[config.mk]
export PLATFORM = asap7
export DESIGN_NAME = ifu_fetch
export DESIGN_NICKNAME = d
export VERILOG_FILES = /design/src/rtl/ifu_pkg.sv /design/src/rtl/ifu_fetch.sv
export SDC_FILE = /design/constraint.sdc
export NUM_CORES = 1
export LEC_CHECK = 0
export ABC_AREA = 1
export BUFFER_PORTS_ARGS = -buffer_cell BUFx2_ASAP7_75t_R
export CAP_MARGIN = 40
export CORE_ASPECT_RATIO = 0.7
export CORE_MARGIN = 2
export CORE_UTILIZATION = 55
export CORNER = TC
export DETAILED_ROUTE_END_ITERATION = 16
export PLACE_DENSITY_LB_ADDON = 0.3
export SLEW_MARGIN = 20
export SYNTH_ARGS = -nofsm -noshare
export SYNTH_HDL_FRONTEND = slang
export SYNTH_SLANG_ARGS = --single-unit
[constraint.sdc]
# times in ps, capacitances in fF
create_clock -name clk -period 2240 [get_ports clk]
set_input_delay 336 -clock clk [delete_from_list [all_inputs] [get_ports clk]]
set_output_delay 336 -clock clk [all_outputs]
set_load 3 [all_outputs]
[src/rtl/ifu_pkg.sv]
// Shared types and constants for the ifu_fetch instruction fetch stage.
package ifu_pkg;

  typedef enum logic [1:0] {
    BOOT = 2'd0,
    REQ  = 2'd1,
    WAIT = 2'd2,
    HOLD = 2'd3
  } ifu_state_e;

  localparam logic [31:0] IFU_RESET_PC = 32'h8000_0000;
  localparam int unsigned PC_STEP      = 4;

  function automatic logic pc_aligned(input logic [1:0] pc_lsb);
    return pc_lsb == 2'b00;
  endfunction

endpackage

[src/rtl/ifu_fetch.sv]
// Instruction fetch stage: one outstanding imem request, one buffered instruction,
// redirects squash the in-flight fetch via a stale flag.
module ifu_fetch
  import ifu_pkg::*;
#(
  parameter int unsigned      WIDTH    = 32,
  parameter logic [WIDTH-1:0] RESET_PC = WIDTH'(IFU_RESET_PC)
) (
  input  logic             clk,
  input  logic             rst,
  input  logic             redirect_valid,
  input  logic [WIDTH-1:0] redirect_pc,
  output logic             imem_req_valid,
  input  logic             imem_req_ready,
  output logic [WIDTH-1:0] imem_req_addr,
  input  logic             imem_resp_valid,
  input  logic [WIDTH-1:0] imem_resp_data,
  input  logic             imem_resp_err,
  output logic             out_valid,
  input  logic             out_ready,
  output logic [WIDTH-1:0] out_pc,
  output logic [WIDTH-1:0] out_inst,
  output logic             out_err,
  output logic [WIDTH-1:0] debug_pc,
  output logic [WIDTH-1:0] debug_inst
);

  ifu_state_e       state_q, state_d;
  logic [WIDTH-1:0] pc_q, pc_d;
  logic             stale_q, stale_d;
  logic [WIDTH-1:0] out_pc_q, out_pc_d;
  logic [WIDTH-1:0] out_inst_q, out_inst_d;
  logic             out_err_q, out_err_d;
  logic [WIDTH-1:0] debug_pc_q, debug_pc_d;
  logic [WIDTH-1:0] debug_inst_q, debug_inst_d;

  logic pc_ok;
  logic req_fire;
  logic deliver;

  // Handshake-facing valids come only from registered state, never from inputs.
  assign pc_ok          = pc_aligned(pc_q[1:0]);
  assign imem_req_valid = (state_q == REQ) && pc_ok;
  assign imem_req_addr  = pc_q;
  assign req_fire       = imem_req_valid && imem_req_ready;
  assign out_valid      = (state_q == HOLD);
  assign deliver        = out_valid && out_ready;

  assign out_pc     = out_pc_q;
  assign out_inst   = out_inst_q;
  assign out_err    = out_err_q;
  assign debug_pc   = debug_pc_q;
  assign debug_inst = debug_inst_q;

  always_comb begin
    state_d      = state_q;
    pc_d         = pc_q;
    stale_d      = stale_q;
    out_pc_d     = out_pc_q;
    out_inst_d   = out_inst_q;
    out_err_d    = out_err_q;
    debug_pc_d   = debug_pc_q;
    debug_inst_d = debug_inst_q;

    unique case (state_q)
      BOOT: begin
        state_d = REQ;
      end

      REQ: begin
        if (req_fire) begin
          state_d = WAIT;
          stale_d = redirect_valid;
        end else if (!pc_ok && !redirect_valid) begin
          // Misaligned PC never reaches imem; it is reported as a fault instead.
          out_pc_d   = pc_q;
          out_inst_d = '0;
          out_err_d  = 1'b1;
          state_d    = HOLD;
        end
      end

      WAIT: begin
        if (imem_resp_valid) begin
          if (stale_q || redirect_valid) begin
            stale_d = 1'b0;
            state_d = REQ;
          end else begin
            out_pc_d   = pc_q;
            out_inst_d = imem_resp_data;
            out_err_d  = imem_resp_err;
            state_d    = HOLD;
          end
        end else if (redirect_valid) begin
          stale_d = 1'b1;
        end
      end

      HOLD: begin
        if (deliver) begin
          debug_pc_d   = out_pc_q;
          debug_inst_d = out_inst_q;
          pc_d         = pc_q + WIDTH'(PC_STEP);
          state_d      = REQ;
        end else if (redirect_valid) begin
          state_d = REQ;
        end
      end

      default: state_d = BOOT;
    endcase

    // A redirect always wins the next PC, including over a same-cycle delivery.
    if (redirect_valid) begin
      pc_d = redirect_pc;
    end
  end

  always_ff @(posedge clk or posedge rst) begin
    if (rst) begin
      state_q      <= BOOT;
      pc_q         <= RESET_PC;
      stale_q      <= 1'b0;
      out_pc_q     <= '0;
      out_inst_q   <= '0;
      out_err_q    <= 1'b0;
      debug_pc_q   <= '0;
      debug_inst_q <= '0;
    end else begin
      state_q      <= state_d;
      pc_q         <= pc_d;
      stale_q      <= stale_d;
      out_pc_q     <= out_pc_d;
      out_inst_q   <= out_inst_d;
      out_err_q    <= out_err_d;
      debug_pc_q   <= debug_pc_d;
      debug_inst_q <= debug_inst_d;
    end
  end

endmodule
==> qor.yml, run 1 <==
sta:
  final-setup-viol-count: 0
  finalHoldViolCount: 0
  skew_ps: 6.30
  period_minus_slack_ps: 732
  relSlewSlack: 0.236
  fmax_mhz: 1370
  drv_slew: 0
  fin_crit_sh: 0.327
  worstMarginPinSlew_ps: 244
  finalSetupTns_ps: 0
  rsz0062_at_grt: "no"
cts:
  h-tree-depth: 4
  clk_latency_ps: 86
  clkSinkCount: 164
  clk_pin_slew_ps: 19
  cts_buffers: 17
  cts_buffer_depth: 2
  cts_tree: "done"
  cts_post_setup_buffers_inserted: 0
  cts_root_buf: "BUFx4"
  ctsResizeCount: 0
  cts-hold-fix-buffers: 0
grt:
  gr-total-overflow: 0
  grt_pass1_wl_um: 4530
  grt_pass1_vias: 8336
  track_usage: 0.0980
  grt_max_degree: 88
power_and_ir_drop:
  ir_worst_vdd_v: 0.000819
  p_leak_nw: 107
  powerDensity_nw_per_um2: 2340
route:
  drt-pass1-iter-count: 4
  vias_per_cell: 6.53
  antenna_left: 0
  routed_wl_um: 2980
  dr_wl_m4_um: 403
  drtIter0Drc: 216
  wl_m2_um: 1050
  wl_m3_um: 1310
  routed.top_layer: "M6"
  route.vias.total: 9085
  wl_per_cell_um: 2.15
  drc: 0
outcome:
  outcome: "finished, final reports clean"
yosys:
  synthAdderAreaFrac: 0
  ys_async_sr_fraction: 1.00
  syn_area_sq_um: 124
  synthXorXnorAreaFrac: 0.0105
  ys_warn_count: 1
  synth.most_common_cell: "INVx1"
  synth_comb_area_leader: "simple AND/OR/NAND/NOR gates"
  synth_flop_cell: "DFFASRHQNx1"
  syn_avg_cell_area_sq_um: 0.135
  ys_top_cells_by_count: "INVx1, DFFASRHQNx1, NOR2x1, AO21x1, AND2x2"
  synth_sequential_area_ratio: 0.502
  ys_ff_latch: 164
  synth-simple-area-share: 0.206
  synthTopCellsByArea: "DFFASRHQNx1, NOR2x1, AO21x1"
  synth_compound_area_frac: 0.181
  yosys.cell_types.count: 32
  yosysTopAreaCell: "DFFASRHQNx1"
  syn_inst: 915
  synth_top_area_share: 0.502
min_path:
  hold_path.class: "reg2reg"
floorplanning:
  start_util: 0.570
  fp.dieH_um: 16.6
  core-area_sq_um: 217
  ios: 234
  die_area_sq_um: 363
  die-width_um: 21.9
  num_rows: 45
placed_design:
  io_buffers: 233
  placed_cell_area_sq_um: 148
  hpwl_um: 2350
  gp_congestion: 0.573
setup_path:
  crit_fanout: 62
  crit_path_start_kind: "primary input"
  cp_slowest_cell: "BUFx3"
  path_cells: "BUFx2, INVx3, AND2x4, AND3x4, NOR2x2, BUFx3, AND2x2, AO21x1"
  critPathKind: "in2reg"
  max_stage_delay_ps: 90
  crit_required_ps: 2299
  endpoint_kind: "flop"
  cp.arrival_ps: 791
final_layout:
  final_area_sq_um: 154
  antenna_cells: 0
  final_nets: 1359
  multi_input_area_sq_um: 49.2
  syn2layout_area_growth_pct: 24.6
  fill_cells: 1204
  seq_area_sq_um: 62.2
  drive_above_1_share: 0.267
flow_run:
  max-cap-violations: 0
## metal layers
metal  global-route usage  up-vias
M5                 0.0436        2
M4                 0.0465      191
M7                      0        -
M2                  0.214     4827
M3                  0.180      672
M6               0.000846        0
M1                      -     3393
## registers in the layout, indices dropped and copies added (netlist names)
| name | count |
|---|---|
| debug_inst | 32 |
| debug_pc | 32 |
| stale_q | 1 |
| imem_req_addr | 32 |
| out_err | 1 |
| out_inst | 32 |
| state_q | 2 |
| out_pc | 32 |
## cells by family (layout without fill, tap and decap cells)
kind of cell,after synthesis,count (layout)
AO/OA/AOI/OAI,222,222
AND/OR/NAND/NOR,284,284
other,1,164
buffers and inverters,236,459
XOR/XNOR,8,8
flip-flops,164,164
## metrics by stage
stage | power, mW | util | instances | setup WS (ps) | hold WS (ps)
after global routing | 0.374 | 0.710 | 1391 | 1507 | 59.3
after detailed placement | 0.286 | 0.680 | 1359 | 1451 | 57.7
after floorplan | 0.243 | - | 1078 | 1281 | 54.8
after global placement | 0.282 | 0.677 | 1357 | 1459 | 57.5
final | 0.361 | 0.710 | 1391 | 1508 | 56.5
after CTS | 0.364 | 0.710 | 1391 | 1534 | 57.1
## worst max-delay path: cells and delay by family
kind | cells | cell delay [ps]
and+or+nand+nor | 4 | 171
AOI/OAI and AO/OA | 1 | 16
buffers and inverters | 3 | 206
## power breakdown
part	leakage, nW	switching [mW]	internal, mW
Clock	7.77	0.0406	0.0382
Sequential	25.8	0.0189	0.108
Combinational	73.2	0.0956	0.0600
Total	107	0.155	0.206
## layout make-up
class                   count  area share
multi-input cells         514       0.319
well taps                  90      0.0170
clock buffers              18      0.0232
tie cells                 164      0.0465
flip-flops and latches    164       0.403
repair buffers            242       0.119
inverters                 185      0.0533
clock inverters            14      0.0192
## cell usage in the layout (no fill, tap or decap), types with 2 or more instances in the layout
cell type / instances
AND2x2: 49
AND3x1: 34
AO21x1: 147
AO22x1: 9
AOI21x1: 8
AOI22x1: 17
BUFx10: 17
BUFx16f: 2
BUFx2: 233
BUFx3: 6
CKINVDCx6p67: 2
CKINVDCx8: 2
DFFASRHQNx1: 164
INVx1: 180
INVx2: 2
INVx3: 2
INVx4: 2
INVx5: 3
INVx8: 3
NAND2x1: 41
NAND2x2: 2
NAND3x1: 2
NOR2x1: 149
NOR2x2: 4
OA21x2: 4
OAI21x1: 32
TIEHIx1: 164
XOR2x2: 7
## worst paths after layout
check	startpoint	to	slack, ps	cells past startpoint
min in group asynchronous	rst	debug_inst[25]	267	2
hold reg to reg	out_err	out_err	56	1
setup / recovery	redirect_valid	out_inst[1]	1508	8
hold / removal	out_err	out_err	56	1
max in group asynchronous	rst	out_pc[22]	1810	3
setup reg to reg	state_q[1]	out_inst[1]	1717	7
No activity file was read; power rests on OpenSTA's default activity.
==> run 2, diff against run 1 <==
--- a/config.mk
+++ b/config.mk
@@ -10,7 +10,7 @@
 export CAP_MARGIN = 40
 export CORE_ASPECT_RATIO = 0.7
 export CORE_MARGIN = 2
-export CORE_UTILIZATION = 55
+export CORE_UTILIZATION = 50
 export CORNER = TC
 export DETAILED_ROUTE_END_ITERATION = 16
 export PLACE_DENSITY_LB_ADDON = 0.3
==> constraint.sdc (replaced) <==
# times in ps, capacitances in fF
create_clock -name clk -period 630 [get_ports clk]
set_input_delay 94.5 -clock clk [delete_from_list [all_inputs] [get_ports clk]]
set_output_delay 94.5 -clock clk [all_outputs]
set_load 3 [all_outputs]
==> qor.yml, run 2 (synthesis gave the netlist of run 1 again) <==
route:
  wl_per_cell_um: 2.22
  drt-pass1-iter-count: 4
  vias_per_cell: 6.61
  routed_wl_um: 3100
  drtIter0Drc: 294
  drc: 0
  route.vias.total: 9234
  antenna_left: 0
setup_path:
  path_cells: "INVx2, NOR2x1, AND2x2, BUFx2"
  crit_fanout: 33
  critPathKind: "reg2out"
  cp_slowest_cell: "DFFASRHQNx1"
  max_stage_delay_ps: 86
  endpoint_kind: "output port"
  regToRegSetupSlack_ps: 209
  crit_path_start_kind: "flop"
  crit_required_ps: 536
  cp.arrival_ps: 345
cts:
  clk_pin_slew_ps: 16
  h-tree-depth: 4
  clkSinkCount: 164
  cts_buffers: 17
  clk_latency_ps: 86
  cts-hold-fix-buffers: 0
  cts_root_buf: "BUFx4"
  cts_tree: "done"
  cts_post_setup_buffers_inserted: 0
  cts_buffer_depth: 2
  ctsResizeCount: 0
placed_design:
  io_buffers: 233
  gp_congestion: 0.620
  hpwl_um: 2390
sta:
  relSlewSlack: 0.320
  drv_slew: 0
  worstMarginPinSlew_ps: 218
  finalHoldViolCount: 0
  skew_ps: 6.46
  rsz0062_at_grt: "no"
  fmax_mhz: 2280
  period_minus_slack_ps: 439
  finalSetupTns_ps: 0
  fin_crit_sh: 0.697
  final-setup-viol-count: 0
floorplanning:
  fp.dieH_um: 17.2
  ios: 234
  num_rows: 48
  die-width_um: 22.8
  die_area_sq_um: 391
  start_util: 0.510
  core-area_sq_um: 243
final_layout:
  syn2layout_area_growth_pct: 23.8
  antenna_cells: 0
  final_nets: 1359
  layout_common_cells: "BUFx2, INVx1, DFFASRHQNx1, TIEHIx1, NOR2x1"
  finish.utilization: 0.631
  final_common_cell: "BUFx2"
  drive_above_1_share: 0.267
grt:
  grt_pass1_wl_um: 4760
  gr-total-overflow: 0
  grt_max_degree: 129
  grt_pass1_vias: 8388
  track_usage: 0.0952
outcome:
  outcome: "finished, final reports clean"
flow_run:
  max-cap-violations: 0
power_and_ir_drop:
  p_total_mw: 1.27
  ir_worst_vdd_v: 0.00248
  powerDensity_nw_per_um2: 8310
  p_leak_nw: 106
min_path:
  hold_path.class: "in2reg"
run 2: per-layer routing:
metal | vias to the layer above | share of wire | GRT usage | wire [um]
M1 | 3393 | - | - | -
M2 | 4968 | 0.38 | 0.217 | 1180
M3 | 671 | 0.42 | 0.165 | 1300
M4 | 198 | 0.13 | 0.0511 | 413
M5 | 4 | 0.063 | 0.0386 | 196
M6 | 0 | 0.00097 | 0.000929 | 3
M7 | - | 0 | 0 | 0
run 2: layout make-up:
cell class / count / area (sq um)
fillers: 1383 / 89.7
flip-flops and latches: 164 / 62.2
multi-input cells: 514 / 49.2
repair buffers: 242 / 18.4
inverters: 185 / 8.22
tie cells: 164 / 7.17
clock buffers: 23 / 4.24
well taps: 96 / 2.80
clock inverters: 9 / 1.04
run 2: path summary, 6_finish.rpt:
kind,from,to,cells past startpoint
max in group asynchronous,rst,imem_req_addr[16],3
min in group asynchronous,rst,debug_inst[2],2
hold / removal,redirect_pc[1],imem_req_addr[1],2
hold reg to reg,out_err,out_err,1
setup reg to reg,state_q[1],out_pc[19],7
setup / recovery,state_q[1],imem_req_valid,4
run 2: report_power, final:
| part | leakage, nW | internal (mW) | total, mW | switching (mW) |
|---|---|---|---|---|
| clock network | 7.18 | 0.144 | 0.265 | 0.121 |
| registers | 25.8 | 0.384 | 0.455 | 0.0714 |
| logic | 73.3 | 0.213 | 0.553 | 0.340 |
run 2: critical path, delay by kind of cell (launching register included):
kind	cells	cell delay (ps)
buffers and inverters	2	100
DFF	1	86
and+or+nand+nor	2	72
run 2: per-stage QoR:
stage               cell area [sq um]  hold slack (ps)  setup slack (ps)  instances
global placement                  147             56.7               226       1364
finish                            153             29.0               191       1397
CTS                               153             26.1               187       1396
global route                      153             23.3               174       1397
floorplan                         131             54.8               223       1078
detailed placement                147             58.6               213       1364
==> run 3, diff against run 2 <==
--- a/config.mk
+++ b/config.mk
@@ -10,7 +10,7 @@
 export CAP_MARGIN = 40
 export CORE_ASPECT_RATIO = 0.7
 export CORE_MARGIN = 2
-export CORE_UTILIZATION = 50
+export CORE_UTILIZATION = 55
 export CORNER = TC
 export DETAILED_ROUTE_END_ITERATION = 16
 export PLACE_DENSITY_LB_ADDON = 0.3
==> constraint.sdc (replaced) <==
# times in ps, capacitances in fF
create_clock -name clk -period 460 [get_ports clk]
set_input_delay 69 -clock clk [delete_from_list [all_inputs] [get_ports clk]]
set_output_delay 69 -clock clk [all_outputs]
set_load 3 [all_outputs]
==> qor.yml, run 3 (synthesis gave the netlist of run 1 again) <==
cts:
  clk_pin_slew_ps: 16
  cts_tree: "done"
  cts_buffers: 17
  h-tree-depth: 4
  clkSinkCount: 164
  cts_buffer_depth: 2
  cts_root_buf: "BUFx4"
  clk_latency_ps: 87
  cts_post_setup_buffers_inserted: 0
route:
  routed_wl_um: 3030
  vias_per_cell: 6.64
  drc: 0
  drt-pass1-iter-count: 4
  antenna_left: 0
  route.vias.total: 9312
  drtIter0Drc: 216
  wl_per_cell_um: 2.16
placed_design:
  io_buffers: 233
  hpwl_um: 2350
  placedCellCount: 1362
  dpl_worst_slack_ps: 119
  gp_congestion: 0.578
flow_run:
  max-cap-violations: 0
floorplanning:
  fp.dieH_um: 16.6
  die-width_um: 21.9
  die_area_sq_um: 363
  num_rows: 45
  start_util: 0.570
  core-area_sq_um: 217
  ios: 234
sta:
  fin_crit_sh: 0.766
  final-setup-viol-count: 0
  holdWs_ps: -0.951
  finalHoldViolCount: 1
  period_minus_slack_ps: 353
  drv_slew: 0
  fin_ws_ps: 107
  relSlewSlack: 0.232
  worstMarginPinSlew_ps: 246
  finalSetupTns_ps: 0
  skew_ps: 7.34
  fmax_mhz: 2840
  rsz0062_at_grt: "no"
setup_path:
  endpoint: "debug_pc[9]"
  path_buf_inv: 1
  regToRegStartpoint: "state_q[0]"
  path_cells: "NOR2x2, NAND2x2, BUFx6f, NOR2x1, AO21x1"
  crit_required_ps: 536
  regToRegSetupSlack_ps: 107
  startpoint: "state_q[0]"
  critical-path-top-delay-family: "simple AND/OR/NAND/NOR gates"
  cp_slowest_cell: "DFFASRHQNx1"
  max_stage_delay_ps: 91
  crit_path_start_kind: "flop"
  reg2reg_depth: 5
  endpoint_kind: "flop"
  critPathKind: "reg2reg"
  cp.arrival_ps: 429
  crit_fanout: 80
  r2r-end: "debug_pc[9]"
  cp_num_cells: 5
grt:
  grt_pass1_vias: 8306
  grt_max_degree: 81
  grt_pass1_wl_um: 4590
  gr-total-overflow: 0
  track_usage: 0.0997
power_and_ir_drop:
  powerDensity_nw_per_um2: 11200
  p_leak_nw: 106
  ir_worst_vdd_v: 0.00334
final_layout:
  final_common_cell: "BUFx2"
  antenna_cells: 0
  final_nets: 1372
  layout.cells.non_filler: 1403
  layout_common_cells: "BUFx2, INVx1, DFFASRHQNx1, TIEHIx1, NOR2x1"
  syn2layout_area_growth_pct: 24.1
  drive_above_1_share: 0.274
min_path:
  hold_path.class: "in2async"
outcome:
  violations: "hold timing"
  outcome: "complete, but fails checks"
## run 3: cell types whose count changed in the layout (fill, tap and decap cells not counted), sizes merged
cell / change
BUF: +11
CKINVDC: +1
## run 3: worst min-delay path by stage
| stage | startpoint | to | depth (start not counted) |
|---|---|---|---|
| floorplan | out_err | out_err | 1 |
| global placement | out_err | out_err | 1 |
| detailed placement | out_err | out_err | 1 |
| CTS | redirect_pc[14] | imem_req_addr[14] | 3 |
| global route | redirect_pc[24] | imem_req_addr[24] | 3 |
| finish | rst | debug_pc[13] | 2 |
## run 3: final cells by class
class | count | area, sq um
Tap cell | 90 | 2.62
Fill cell | 1197 | 63.5
Sequential cell | 164 | 62.2
Clock buffer | 21 | 3.89
Tie cell | 164 | 7.17
Timing Repair Buffer | 255 | 19.1
Inverter | 185 | 8.22
Clock inverter | 10 | 1.31
Multi-Input combinational cell | 514 | 49.2
## run 3: stage by stage
step                      total power, mW  utilization  area [sq um]
after floorplan                      1.18            -           131
after global placement               1.38        0.680           148
after detailed placement             1.39        0.680           148
after CTS                            1.73        0.704           153
after global routing                 1.79        0.707           154
final                                1.72        0.707           154
## run 3: where the power goes
group	internal (mW)	switching, mW	total (mW)
sequential	0.526	0.0927	0.619
combinational	0.289	0.466	0.755
clock	0.183	0.167	0.350
## run 3: timing repair
item                                    CTS  global route
endpoints found under the setup margin    0             0
hold endpoints to repair                  0            10
hold buffers                              0            10
resized for setup                         0             0
## run 3: worst register-to-register path, delay by kind of cell (launching register included)
| family | cells | stage delay, ps |
|---|---|---|
| DFF | 1 | 91 |
| and+or+nand+nor | 3 | 155 |
| buffers and inverters | 1 | 70 |
| AOI/OAI and AO/OA | 1 | 27 |
## run 3: per-layer routing
layer,wire length [um],share of wire,GRT usage
M2,1050,0.35,0.223
M3,1350,0.44,0.181
M4,447,0.15,0.0498
M5,183,0.060,0.0387
M6,1,0.00033,0.000338
M7,0,0,0
